### src/rtl/perf_pkg.sv
// Shared definitions for the performance counter unit: divider state
// encoding and the default counter/fraction widths.
package perf_pkg;

  localparam int WIDTH_DEF     = 32;
  localparam int FRAC_BITS_DEF = 8;

  typedef enum logic [1:0] {
    DIV_IDLE = 2'd0,
    DIV_CALC = 2'd1,
    DIV_DONE = 2'd2
  } div_state_e;

endpackage

### src/rtl/seq_divider.sv
// Multi-cycle restoring divider. It produces one quotient bit per cycle,
// MSB first, for NUM_W cycles. The divisor must be non-zero when start is
// accepted. A start is accepted only in IDLE. done is high for the single
// cycle spent in DONE, when quotient is complete. abort returns to IDLE
// immediately.
module seq_divider
  import perf_pkg::*;
#(
  parameter int NUM_W = 40,
  parameter int DEN_W = 32
) (
  input  logic             clk,
  input  logic             rst,
  input  logic             abort,
  input  logic             start,
  input  logic [NUM_W-1:0] num,
  input  logic [DEN_W-1:0] den,
  output logic             busy,
  output logic             done,
  output logic [NUM_W-1:0] quotient
);

  localparam int CNT_W = $clog2(NUM_W);

  div_state_e       state_q, state_d;
  logic [NUM_W-1:0] dvd_q;
  logic [NUM_W-1:0] quo_q;
  logic [DEN_W-1:0] den_q;
  logic [DEN_W-1:0] rem_q;
  logic [CNT_W-1:0] cnt_q;

  logic [DEN_W:0]   trial;
  logic [DEN_W:0]   diff;
  logic [DEN_W:0]   rem_n;
  logic             ge;
  logic             last_bit;
  logic             rem_top_unused;

  // One restoring step: bring down the next dividend bit and subtract if it fits.
  always_comb begin
    trial    = {rem_q, dvd_q[NUM_W-1]};
    diff     = trial - {1'b0, den_q};
    ge       = (trial >= {1'b0, den_q});
    rem_n    = ge ? diff : trial;
    last_bit = (cnt_q == CNT_W'(NUM_W - 1));
  end

  // The partial remainder is always below the divisor, so its top bit is zero.
  assign rem_top_unused = rem_n[DEN_W];

  // Next-state and handshake outputs.
  always_comb begin
    // NOTE: every output of a combinational block gets a default first so no path infers a latch.
    state_d = state_q;
    busy    = 1'b0;
    done    = 1'b0;
    case (state_q)
      DIV_IDLE: if (start) state_d = DIV_CALC;
      DIV_CALC: begin
        busy = 1'b1;
        if (last_bit) state_d = DIV_DONE;
      end
      DIV_DONE: begin
        busy    = 1'b1;
        done    = 1'b1;
        state_d = DIV_IDLE;
      end
      default: state_d = DIV_IDLE;
    endcase
  end

  // State register plus datapath. The datapath is cleared as well, so an
  // aborted division leaves no partial result behind.
  always_ff @(posedge clk) begin
    // NOTE: sequential state uses non-blocking assignments so all registers update from pre-edge values.
    if (rst || abort) begin
      state_q <= DIV_IDLE;
      dvd_q   <= '0;
      quo_q   <= '0;
      den_q   <= '0;
      rem_q   <= '0;
      cnt_q   <= '0;
    end else begin
      state_q <= state_d;
      if (state_q == DIV_IDLE && start) begin
        dvd_q <= num;
        den_q <= den;
        quo_q <= '0;
        rem_q <= '0;
        cnt_q <= '0;
      end else if (state_q == DIV_CALC) begin
        rem_q <= rem_n[DEN_W-1:0];
        quo_q <= {quo_q[NUM_W-2:0], ge};
        dvd_q <= {dvd_q[NUM_W-2:0], 1'b0};
        cnt_q <= cnt_q + CNT_W'(1);
      end
    end
  end

  assign quotient = quo_q;

endmodule

### src/rtl/perf_counter_unit.sv
// Cycle/instruction performance counter with a continuously refreshed
// fixed-point CPI (cycles per instruction). The counters saturate.
// A dirty flag records counter changes since the last snapshot handed to
// the divider.
module perf_counter_unit
  import perf_pkg::*;
#(
  parameter int WIDTH     = WIDTH_DEF,
  parameter int FRAC_BITS = FRAC_BITS_DEF
) (
  input  logic             clk,
  input  logic             rst,
  input  logic             start_instr,
  input  logic             end_instr,
  input  logic             halt,
  input  logic             clear,
  output logic [WIDTH-1:0] total_cycles,
  output logic [WIDTH-1:0] instr_count,
  output logic [WIDTH-1:0] cpi,
  output logic             cpi_valid,
  output logic             busy,
  output logic             ovf
);

  localparam int NUM_W = WIDTH + FRAC_BITS;

  logic             running;
  logic             running_next;
  logic             dirty;
  logic             cyc_at_max;
  logic             ins_at_max;
  logic             cyc_step;
  logic             ins_step;
  logic             div_start;
  logic             div_done;
  logic             quo_over;
  logic [NUM_W-1:0] quotient;

  // Measurement window: halt has priority over a simultaneous start.
  always_comb begin
    running_next = running;
    if (halt)             running_next = 1'b0;
    else if (start_instr) running_next = 1'b1;
  end

  assign cyc_at_max = &total_cycles;
  assign ins_at_max = &instr_count;
  assign cyc_step   = running_next && !cyc_at_max;
  assign ins_step   = end_instr && !ins_at_max;
  assign div_start  = dirty && (instr_count != '0) && !busy;
  assign quo_over   = |quotient[NUM_W-1:WIDTH];

  // Counters, snapshot tracking and result capture; clear acts like reset.
  always_ff @(posedge clk) begin
    if (rst || clear) begin
      running      <= 1'b0;
      dirty        <= 1'b0;
      total_cycles <= '0;
      instr_count  <= '0;
      cpi          <= '0;
      cpi_valid    <= 1'b0;
      ovf          <= 1'b0;
    end else begin
      running <= running_next;
      if (cyc_step) total_cycles <= total_cycles + WIDTH'(1);
      if (ins_step) instr_count  <= instr_count + WIDTH'(1);
      // A change on the snapshot edge itself keeps the flag set.
      dirty <= (dirty && !div_start) || cyc_step || ins_step;
      if (div_done) begin
        cpi       <= quo_over ? '1 : quotient[WIDTH-1:0];
        cpi_valid <= 1'b1;
      end
      ovf <= ovf | (running_next && cyc_at_max) | (end_instr && ins_at_max)
                 | (div_done && quo_over);
    end
  end

  seq_divider #(
    .NUM_W (NUM_W),
    .DEN_W (WIDTH)
  ) u_div (
    .clk      (clk),
    .rst      (rst),
    .abort    (clear),
    .start    (div_start),
    .num      ({total_cycles, {FRAC_BITS{1'b0}}}),
    .den      (instr_count),
    .busy     (busy),
    .done     (div_done),
    .quotient (quotient)
  );

endmodule

### config.mk
export PLATFORM = asap7
export DESIGN_NAME = perf_counter_unit
export DESIGN_NICKNAME = d
export VERILOG_FILES = /design/src/rtl/perf_pkg.sv /design/src/rtl/seq_divider.sv /design/src/rtl/perf_counter_unit.sv
export SDC_FILE = /design/constraint.sdc
export NUM_CORES = 1
export LEC_CHECK = 0
export BUFFER_PORTS_ARGS = -buffer_cell BUFx2_ASAP7_75t_R
export CAP_MARGIN = 25
export CORE_ASPECT_RATIO = 1.25
export CORE_MARGIN = 1
export CORE_UTILIZATION = 25
export CORNER = WC
export DETAILED_ROUTE_END_ITERATION = 8
export GPL_TIMING_DRIVEN = 0
export SYNTH_ARGS = -nofsm -noshare
export SYNTH_HDL_FRONTEND = slang
export SYNTH_SLANG_ARGS = --single-unit
### constraint.sdc
# times in ps, capacitances in fF
create_clock -name clk -period 1220 [get_ports clk]
set_input_delay 183 -clock clk [delete_from_list [all_inputs] [get_ports clk]]
set_output_delay 183 -clock clk [all_outputs]
set_load 3 [all_outputs]
==> flow_results.org, run 1 <==
** Critical path
- The number of buffers and inverters on the critical path is 3.
- Cell class contributing the biggest share of worst-path delay :: compound AO/OA/AOI/OAI gates
- For the worst setup path, the data arrival time is 843 ps.
- The critical path goes through INVx1, OA211x2, AO211x2, OAI22x1, AO21x1, AO21x2, AO211x2, BUFx3, BUFx3, AND4x1, XNOR2x2, AOI21x1.
- At the worst endpoint, the required time is 1315 ps.
- STA classifies the critical path startpoint as a register.
- Sort of element at the end of the critical path :: register
- Start-to-end type of the worst setup path :: reg2reg
- Crit-path slowest cell :: DFFHQNx1_ASAP7_75t_R
- For this run, the slowest stage of the critical path takes 106 ps.
- Along the worst path, the maximum fanout reaches 10.

** Cells and area
- Final layout net count :: 1,771
- Cells with a size suffix above 1 make up 38.84% of the layout.
- Syn-to-layout area delta :: 11.53%
- 0 antenna diodes ended up in the layout.

** Yosys
- Post-synthesis instance area :: 202.8 um^2
- The number of different library cells used by synthesis comes to 46.
- Most used standard cell by instance count after synthesis :: DFFHQNx1_ASAP7_75t_R
- Counting flops and latches in the post-synthesis netlist gives 244.
- Cell types with the largest area share after synthesis :: DFFHQNx1_ASAP7_75t_R 35%, XNOR2x2_ASAP7_75t_R 6.1%, OA211x2_ASAP7_75t_R 5.9%
- DFFHQNx1_ASAP7_75t_R takes more of the synthesized area than any other cell.
- Of the synthesized area, sequential elements account for 35.09%.
- For this run, the number of Yosys warnings is 1.
- Synthesis produced a netlist with a net count of 1,649.
- Ys flop type :: DFFHQNx1_ASAP7_75t_R
- In this run the mean area of a mapped cell was 0.1235 um^2.
- Share of async-settable or async-resettable flops after synthesis :: 0%
- Leading cell types by count after synthesis :: 244 x DFFHQNx1_ASAP7_75t_R, 205 x INVx1_ASAP7_75t_R, 162 x BUFx2_ASAP7_75t_R
- Synthesis handed over a netlist of 1,642 instances.
- After synthesis, the largest area contributor takes up 35.09% of total cell area.

** Detailed routing
- After detailed routing, the average wire length per cell comes to 2.455 um.
- Detailed routing inserted a total of 14,711 vias.
- DR vias/cell :: 7.117
- First drt pass iteration count :: 4
- Wire length reported by the detailed router :: 5.075 mm
- Drc violations :: 0
- Starting DRT DRC Count :: 371
- Once detail routing completed, the nets flagged for antenna violations numbered 0.

** STA
- Derived from the worst setup path, the maximum achievable clock frequency is 1337 MHz.
- The worst pin sits at a relative slew slack of 53.54%.
- Final setup skew :: 13.45 ps
- Setup repair after global routing missed its margin :: false
- Final-layout setup total negative slack :: 0 ps
- At the pin with the least slew margin, the transition time is 148.7 ps.
- The final max-slew violation count is 0.
- Setup violations remaining at the end of the flow were counted as 0.
- The hold violation total from the final report was 0.
- After layout, the worst path uses 61.31% of the clock period.
- PnR worst setup slack :: 472.0 ps
- For the finished layout, the period the worst path requires is 748.0 ps.

** CTS
- The root buffer cell chosen for the clock tree is BUFx8_ASAP7_75t_R.
- CTS tree :: done
- Total number of H-tree levels :: 1
- After clock tree synthesis, the repair step resized 0 gates.
- Buffers inserted to repair hold after CTS numbered 0.
- Setup bufs post-CTS :: 0
- In this run, CTS created clock tree buffers numbering 16.
- Clock transition time at the flip-flop clock pins of the worst setup and hold paths :: 24 ps
- Clock sink count :: 244
- Insertion delay to the later sink of the worst-skew pair :: 127 ps
- Longest Clk Path Bufs :: 3

** Floorplan
- Placement Rows :: 117
- Core area :: 803.5 um^2
- Y dimension of the die :: 33.84 um
- For this configuration, the core starts out at a cell density of 25.24%.
- The die covers 929.7 um^2.
- The floorplan step set the die width to 27.47 um.
- During I/O placement, the number of pins put on the boundary was 105.

** Run
- Across the run, the number of max-cap violations was 0.

** GRT
- Largest net degree at the start of global routing :: 24
- Global routing finished with a remaining overflow of 0.
- The via count of the first global-routing pass is 13,855.
- Total routing resource utilization after global routing :: 6.366%
- Wire length of the first global-routing pass :: 7.602 mm

** Place
- PortBufs :: 104
- Routability-driven placement finished with a final weighted congestion of 0.5701.
- Pre-CTS WS :: 474.7 ps
- After legalization and detailed placement, the total HPWL measured 3.933 mm.

** Power and ir drop
- Power Density :: 1744 mW/mm^2
- Summed over all cells, the static leakage comes to 3459 nW.
- Highest ir drop seen on vdd :: 856.2 uV

** Outcome
- Result of the run :: finished, final reports clean

** Worst hold path
- Worst min path class :: reg2reg
path summary, 6_finish.rpt:
kind,start,endpoint,slack [ps],cells after the start
worst min-delay path,cpi_valid,cpi_valid,82,1
worst max register to register,u_div.den_q[2],u_div.rem_q[13],472,12
worst min register to register,cpi_valid,cpi_valid,82,1
worst max-delay path,u_div.den_q[2],u_div.rem_q[13],472,12
worst reg2reg max path, stage delays in order, from the launching register on:
cell and delay (ps):
DFFHQNx1_ASAP7_75t_R 106, INVx1_ASAP7_75t_R 36, OA211x2_ASAP7_75t_R 54, AO211x2_ASAP7_75t_R 49, OAI22x1_ASAP7_75t_R 51, AO21x1_ASAP7_75t_R 58
AO21x2_ASAP7_75t_R 60, AO211x2_ASAP7_75t_R 57, BUFx3_ASAP7_75t_R 49, BUFx3_ASAP7_75t_R 62, AND4x1_ASAP7_75t_R 62, XNOR2x2_ASAP7_75t_R 57
AOI21x1_ASAP7_75t_R 17
power by group:
part	internal, mW	leakage, nW	switching [mW]
clock	0.0876	146	0.0708
sequential	0.188	611	0.000603
combinational	0.0206	2700	0.0237
total	0.296	3460	0.0951
stage by stage:
| step | std cells | cell area (um^2) | hold WS [ps] | util, % | total power, mW |
|---|---|---|---|---|---|
| after floorplan | 1642 | 202.8 | 76.79 | - | 0.2339 |
| after global placement | 2039 | 218.9 | 79.55 | 27.24 | 0.2416 |
| after detailed placement | 2039 | 218.9 | 80.97 | 27.24 | 0.2418 |
| after CTS | 2067 | 226.1 | 81.26 | 28.15 | 0.3961 |
| after global routing | 2067 | 226.1 | 86.00 | 28.15 | 0.4033 |
| final | 2067 | 226.1 | 81.80 | 28.15 | 0.3945 |
cell usage in the layout (no fill, tap or decap), drive strengths merged, types with 2 or more instances in the layout:
cell     count
AO22         2
AOI211       5
MAJ         14
NOR3         6
AO31         4
OA22         2
XNOR2       80
AND5         9
AO211        2
CKINVDC      2
AO221        8
OAI22       23
OA31         6
OA211      103
INV        209
AND3       116
AOI22        3
AND2        87
AOI21       57
OAI21       28
NAND3        5
AND4        33
OA21        54
XOR2         7
OR5          9
OR2         21
NAND2       73
DFFHQN     244
NOR2        36
AO21       115
AO32         5
BUF        302
OR4         17
OR3         85
sequential cells by signal (all words and copies together), names as in the netlist:
register	flops
cpi	32
cpi_valid	1
dirty	1
instr_count	32
ovf	1
running	1
total_cycles	32
u_div.cnt_q	6
u_div.den_q	32
u_div.dvd_q	32
u_div.quotient	40
u_div.rem_q	32
u_div.state_q	2
cells by family (layout without fill, tap and decap cells):
| kind of cell | after synthesis | count (layout) | synth area share, % |
|---|---|---|---|
| adder cells (fa/ha/maj) | 15 | 15 | 1.007 |
| AND/OR/NAND/NOR | 497 | 497 | 22.61 |
| buffers and inverters | 381 | 513 | 11.01 |
| AO/OA/AOI/OAI | 418 | 418 | 23.38 |
| XOR/XNOR | 87 | 87 | 6.903 |
| flip-flops | 244 | 244 | 35.09 |
final cells by class:
cell class	count	area, um^2
plain buffers	174	13.24
clock buffers	24	6.313
clock inverters	4	0.9331
fillers	3615	577.3
inverters	207	9.083
multi-input cells	1017	109.3
flip-flops and latches	244	71.15
well taps	293	8.544
repair buffers	104	7.582
routing by layer:
layer	vias up	track usage, %	share of wire [%]	routed length (um)
M7	-	0.01790	0	0
M6	0	0	0	0
M5	0	1.354	2.7	137
M4	108	0.9702	6.0	307
M3	684	14.72	54	2740
M2	8154	13.43	37	1889
M1	5765	-	-	-
Note: power is estimated with default switching activity, not from simulation.
==> run 2, diff against run 1 <==
==> constraint.sdc (replaced) <==
# times in ps, capacitances in fF
create_clock -name clk -period 630 [get_ports clk]
set_input_delay 94.5 -clock clk [delete_from_list [all_inputs] [get_ports clk]]
set_output_delay 94.5 -clock clk [all_outputs]
set_load 3 [all_outputs]
==> run 2 against run 1 <==
Non-clock buffer count rose by 136. Wire length rose by 3.9%. Sequential power rose by 93%. The run now ends with setup timing unresolved. Via count rose by 5.6%. Flip-flop and latch count did not move. Core utilization rose by 1.6 points. Critical path type unchanged.
==> flow_results.org, run 2 (synthesized netlist as in run 1, its figures left out) <==
** Outcome
- The run finished, with violations left.
- The final reports fail on setup timing.

** Cells and area
- Most used cells in the layout excluding fill and tap cells :: 372 x BUFx2_ASAP7_75t_R, 243 x DFFHQNx1_ASAP7_75t_R, 197 x INVx1_ASAP7_75t_R
- Multi-input gate area in the final layout :: 110.0 um^2
- Share of cells above drive strength 1 :: 44.29%
- The final layout contains 1,907 nets.
- Antenna diode instance count :: 0
- Relative to the synthesized area, the layout overhead comes to 17.76%.
- Number of flip-flops in the largest register :: 40
- Post-route core utilization :: 29.72%
- The finished cells cover 238.8 um^2.
- Sequential cell area :: 71.17 um^2
- Number of fillers in the final layout :: 3,629
- The library cell used most frequently in the layout, excluding fill and tap cells, is BUFx2_ASAP7_75t_R.

** STA
- For the final database, setup skew stands at 14.08 ps.
- Slew at the pin closest to its max-slew limit :: 126.9 ps
- Setup repair after global routing missed its margin :: true
- The hold violation total from the final report came to 0.
- Highest achievable clock rate :: 1538 MHz
- Worst relative slew slack :: 60.34%
- Max Slew Vio Count :: 0
- Final setup viols :: 11
- After layout, the worst setup slack is -20.38 ps.
- Minimum clock period :: 650.4 ps
- The worst path uses 103.2% of the clock period.

** GRT
- Total routing resource utilization after global routing :: 6.474%
- Grt ovf :: 0
- The first global-routing pass estimated 7.714 mm of wire.
- Largest net degree at the start of global routing :: 24
- Number of global-route vias before repair :: 13,988

** Critical path
- The setup path with the least slack is of type reg2reg.
- Among cell families on the critical path, the largest total delay comes from compound AO/OA/AOI/OAI gates.
- On the worst path, the slowest cell contributes a delay of 100 ps.
- Cell-by-cell listing of the critical path :: BUFx3, FAx1, MAJx2, OA211x2, OR3x2, AOI211x1, OR4x1, OA211x2, XNOR2x2, AND5x1, AO221x1
- Data arrival time of the worst path :: 749 ps
- Crit path buffers/inverters :: 1
- Sort of element at the end of the critical path :: register
- Largest fanout on the critical path :: 4
- Among the stages of the critical path, the cell type that occurs most often is OA211x2_ASAP7_75t_R.
- Among all stages on the critical path, the largest delay is contributed by DFFHQNx1_ASAP7_75t_R.
- Data on the critical path is required at its endpoint by 728 ps.
- STA classifies the critical path startpoint as a register.

** CTS
- Number of CTS-inserted buffers :: 16
- Buffers inserted to repair hold after CTS numbered 0.
- For this design, the sink count on the clock tree is 244.
- Insertion delay to the later sink of the worst-skew pair :: 129 ps
- Buffer type at the clock tree root :: BUFx8_ASAP7_75t_R
- Clock transition time at the flip-flop clock pins of the worst setup and hold paths :: 25 ps
- In this run the number of H-tree levels came out at 1.
- No sink is reached through more buffers than the 3 on the longest clock path.
- CTS tree :: done

** Detailed routing
- For this block, wires on M2 add up to 1.952 mm.
- Once detail routing completed, the nets flagged for antenna violations numbered 0.
- Wire length reported by the detailed router :: 5.272 mm
- M4 routed wirelength :: 359 um
- Total via count after detailed routing :: 15,535
- M3 Wirelength :: 2.849 mm
- DR vias/cell :: 7.052
- In the routed design, unresolved DRC markers number 0.
- First drt pass iteration count :: 4
- Starting DRT DRC Count :: 251
- Dividing the detail-routed wire length by the instance count gives 2.393 um.

** Power and ir drop
- Leakage power summed over all cells :: 3751 nW
- In this run the power density over the cells is 3230 mW/mm^2.
- Cell internal power was estimated by the tool at 0.5763 mW.
- Clock Power Share :: 39.1%
- Sw Share :: 24.80%
- The analysis attributes to net switching a power of 0.1913 mW.
- VDD sags by at most 1600 uV.
- Final Power :: 0.7713 mW
- Per report_power, the combinational group accounts for 13.6% of the total.
- Sequential cells account for 47.3% of the total power.

** Floorplan
- In this run the core area contains 117 standard-cell rows.
- The die covers 929.7 um^2.
- Die Wd :: 27.47 um
- Starting Density :: 25.24%
- For this design the top-level I/O count stands at 105.
- Core area :: 803.5 um^2
- Y dimension of the die :: 33.84 um

** Run
- Across the run, the number of max-cap violations was 0.

** Place
- Detailed placement finished with a half-perimeter wire length of 3.943 mm.
- Dpl cell area :: 218.9 um^2
- RD Place Congestion :: 0.5929
- In this run the tool buffered the top-level ports with 104 buffer cells.

** Worst hold path
- In this run the worst hold path is classified as in2reg.
## run 2: cell types whose count changed in the layout (fill, tap and decap cells not counted), sizes merged
cell     before  now
BUF         302  438
CKINVDC       2    4
INV         209  207
## run 2: layer usage
| layer | up-vias | track usage, % | part of all wire [%] |
|---|---|---|---|
| M7 | - | 0.01193 | 0 |
| M4 | 107 | 1.052 | 6.8 |
| M3 | 729 | 14.89 | 54 |
| M6 | 0 | 0 | 0 |
| M2 | 8660 | 13.98 | 37 |
| M5 | 2 | 1.068 | 2.1 |
| M1 | 6037 | - | - |
## run 2: stage by stage
step                      setup TNS, ps  worst slack, ps  std cells  hold WS, ps
final                            -84.57           -20.38       2203        14.45
after global placement            -5503           -116.1       2039        79.34
after CTS                        -52.15           -14.43       2132        9.745
after global routing             -195.6           -27.33       2203        10.33
after floorplan                  -13.72           -13.72       1642        76.79
after detailed placement          -6041           -121.9       2039        80.59
## run 2: power by group through the flow
stage | logic (mW) | registers (mW) | clock network (mW)
after floorplan | 0.0730 | 0.377 | 0
after global placement | 0.0867 | 0.377 | 0
after detailed placement | 0.0868 | 0.377 | 0
after CTS | 0.0970 | 0.365 | 0.304
after global routing | 0.108 | 0.365 | 0.314
final | 0.105 | 0.365 | 0.301
## run 2: layout make-up
class	count	share of cell area, %
plain buffers	171	5.776
clock buffers	24	2.528
clock inverters	4	0.5984
inverters	207	3.865
multi-input cells	1017	46.07
flip-flops and latches	244	29.80
well taps	293	3.578
repair buffers	243	7.779
## run 2: worst paths after layout
| path | slack [ps] | depth (start not counted) | startpoint | to |
|---|---|---|---|---|
| worst max-delay path | -20 | 11 | u_div.rem_q[0] | u_div.rem_q[30] |
| worst min-delay path | 14 | 3 | halt | running |
| worst max register to register | -20 | 11 | u_div.rem_q[0] | u_div.rem_q[30] |
| worst min register to register | 80 | 1 | cpi_valid | cpi_valid |
## run 2: tightest hold or removal path: stages
cell and delay (ps):
BUFx2_ASAP7_75t_R 22, AOI21x1_ASAP7_75t_R 17, AND2x2_ASAP7_75t_R 30
## run 2: repair_timing
action                     in CTS  in global routing
pin swaps                      29                 37
setup endpoints to repair     124                 70
gates resized for setup        44                 21
setup buffers                  65                 71
cloned                          1                  2
==> run 3, diff against run 2 <==
--- a/config.mk
+++ b/config.mk
@@ -9,7 +9,7 @@
 export CAP_MARGIN = 25
 export CORE_ASPECT_RATIO = 1.25
 export CORE_MARGIN = 1
-export CORE_UTILIZATION = 25
+export CORE_UTILIZATION = 40
 export CORNER = WC
 export DETAILED_ROUTE_END_ITERATION = 8
 export GPL_TIMING_DRIVEN = 0
==> run 3 against run 2 <==
The flow still finishes with violations (setup timing). Via count is 1.4% lower. Global-route usage is 3.0 points higher. Clock-buffer cell count is 2 lower. First-iteration DRC count is 34% higher. Non-clock buffer count is 5 lower. Setup slack worse by 7.6 ps.
==> flow_results.org, run 3 (synthesized netlist as in run 1, its figures left out) <==
** Outcome
- Failing checks :: setup timing
- The run finished, with violations left.

** Detailed routing
- After detailed routing, the number of vias per cell comes to 7.341.
- Starting DRT DRC Count :: 337
- Summing over every cut layer, the via total after detailed routing is 15,313.
- Dividing the detail-routed wire length by the instance count gives 2.352 um.
- In the detailed route, the total length drawn on M3 is 2.569 mm.
- Drc violations :: 0
- After detailed routing, the wire length on M2 is 1.902 mm.
- Wire length reported by the detailed router :: 4.907 mm
- The pre-antenna-repair detailed-routing pass consisted of 4 iterations.
- M4 routed wirelength :: 333 um
- The detail route stage leaves a number of antenna-violating nets equal to 0.

** Run
- Across the run, the number of max-cap violations was 0.

** Floorplan
- In this run the horizontal extent of the chip is 22.14 um.
- The floorplan step defined a core boundary enclosing 499.0 um^2.
- Y dimension of the die :: 27.17 um
- After floorplanning, the core was divided into 92 placement rows.
- Die Area :: 601.5 um^2
- Ports :: 105
- Once the floorplan was initialized, standard cells occupied 40.64% of the core.

** STA
- Highest achievable clock rate :: 1520 MHz
- Slew at the pin closest to its max-slew limit :: 142.2 ps
- Worst relative slew slack :: 55.55%
- Final setup viols :: 24
- Subtracting the final worst setup slack from the clock period gives 658.0 ps.
- Max Slew Vio Count :: 0
- Crit share post-route :: 104.4%
- Setup repair after global routing missed its margin :: true
- Once routing completed, OpenROAD measured the worst setup slack at -27.96 ps.
- On the final layout, the worst clock skew is 13.85 ps.
- Endpoints failing hold :: 0

** GRT
- The total overflow left after global routing is 0.
- Number of global-route vias before repair :: 13,784
- Total routing resource utilization after global routing :: 9.522%
- Largest net degree at the start of global routing :: 24
- The first global-routing pass estimated 7.346 mm of wire.

** CTS
- The root buffer cell chosen for the clock tree is BUFx8_ASAP7_75t_R.
- The clock passes through at most 3 buffers.
- The number of clock buffers added by TritonCTS is 15.
- Clock sink count :: 244
- Insertion delay to the later sink of the worst-skew pair :: 124 ps
- In this run the number of H-tree levels came out at 1.
- The number of hold buffers added after CTS was 0.
- After clock tree synthesis, the clock-pin slew on the worst setup and hold paths is 24 ps.
- CTS tree :: done

** Power and ir drop
- The analysis attributes to net switching a power of 0.1833 mW.
- Power Density :: 3218 mW/mm^2
- Of the total power, combinational logic draws 15.2%.
- Clock Power Share :: 36.5%
- Leakage power summed over all cells :: 3747 nW
- Highest ir drop seen on vdd :: 1487 uV
- Sw Share :: 24.26%
- Design internal power :: 0.5688 mW
- Sequential group share of total power :: 48.3%

** Cells and area
- For this run, the post-layout net count is 1,901.
- Leading cell type in the layout, fill and taps excluded :: BUFx2_ASAP7_75t_R
- Share of cells above drive strength 1 :: 43.95%
- In the layout the commonest cells are 360 x BUFx2_ASAP7_75t_R, 244 x DFFHQNx1_ASAP7_75t_R, 198 x INVx1_ASAP7_75t_R.
- Cells fill 47.08% of the core in the end.
- The area growth from synthesis to layout is 15.85%.
- The repair_antennas step left the layout with diodes totalling 0.
- The register with the most flip-flops in the layout has 40 of them.

** Place
- Detailed placement finished with a half-perimeter wire length of 3.628 mm.
- Pre-CTS WS :: -116.0 ps
- RD Place Congestion :: 0.6319
- PortBufs :: 104

** Critical path
- The worst setup path is launched from a register.
- Start-to-end type of the worst setup path :: reg2reg
- In this run the worst path has a maximum fanout of 6.
- For the worst setup path, the data arrival time is 754 ps.
- The number of cells on the worst reg-to-reg path is 14.
- STA classifies the critical path endpoint as a register.
- Endpoint required time on the critical path :: 726 ps

** Worst hold path
- The tightest min-delay check is of the in2reg type.
- Number of stages on the worst hold path :: 3
## run 3: through the flow
stage	hold slack, ps	total power, mW	area (um^2)	setup TNS (ps)	cells
6_report	21.69	0.7558	234.9	-265.4	2086
5_1_grt	18.06	0.7708	234.9	-525.8	2086
4_1_cts	15.46	0.7540	229.9	-137.8	2031
3_5_place_dp	79.99	0.4642	215.7	-5549	1930
3_3_place_gp	79.25	0.4641	215.7	-5216	1930
2_1_floorplan	76.79	0.4501	202.8	-13.72	1642
## run 3: layer usage
layer  vias to the layer above  share of wire [%]  track usage [%]
M7                           -                  0                0
M6                           0                  0                0
M5                           0                2.1            1.707
M4                          90                6.8            1.472
M3                         736                 52            21.30
M2                        8465                 39            21.30
M1                        6022                  -                -
## run 3: worst max-delay path, cell delays in order, from the launching register on
cell                  delay, ps
DFFHQNx1_ASAP7_75t_R         90
INVx2_ASAP7_75t_R            31
OA211x2_ASAP7_75t_R          45
AO211x2_ASAP7_75t_R          48
OAI22x1_ASAP7_75t_R          27
BUFx3_ASAP7_75t_R            35
AND3x1_ASAP7_75t_R           27
OR5x1_ASAP7_75t_R            77
AO21x1_ASAP7_75t_R           39
BUFx6f_ASAP7_75t_R           34
AND3x4_ASAP7_75t_R           49
BUFx12f_ASAP7_75t_R          35
BUFx12f_ASAP7_75t_R          28
NAND3x1_ASAP7_75t_R          17
AND4x1_ASAP7_75t_R           46
## run 3: final timing paths
path / to / slack [ps] / startpoint
max: u_div.rem_q[25] / -28 / u_div.den_q[1]
min: running / 22 / halt
min reg2reg: cpi_valid / 80 / cpi_valid
max reg2reg: u_div.rem_q[25] / -28 / u_div.den_q[1]
## run 3: area by class of cell
type	instances	area, um^2
buffer	173	13.97
clock buffer	22	5.555
clock inverter	3	0.3353
fill	2576	264.1
inverter	207	9.200
multi-input combinational	1017	110.4
sequential	244	71.15
tap	184	5.365
timing repair buffer	236	18.94
## run 3: timing repair
action	CTS	global route
gates resized for setup	48	22
cloned	2	1
endpoints found under the setup margin	118	71
pin swaps	51	22
setup buffers	74	55
## run 3: power groups by stage
stage	Clock, mW	Combinational [mW]	Sequential, mW
global route	0.288	0.118	0.365
detailed placement	0	0.0868	0.377
global placement	0	0.0867	0.377
CTS	0.279	0.110	0.365
finish	0.276	0.115	0.365
floorplan	0	0.0730	0.377
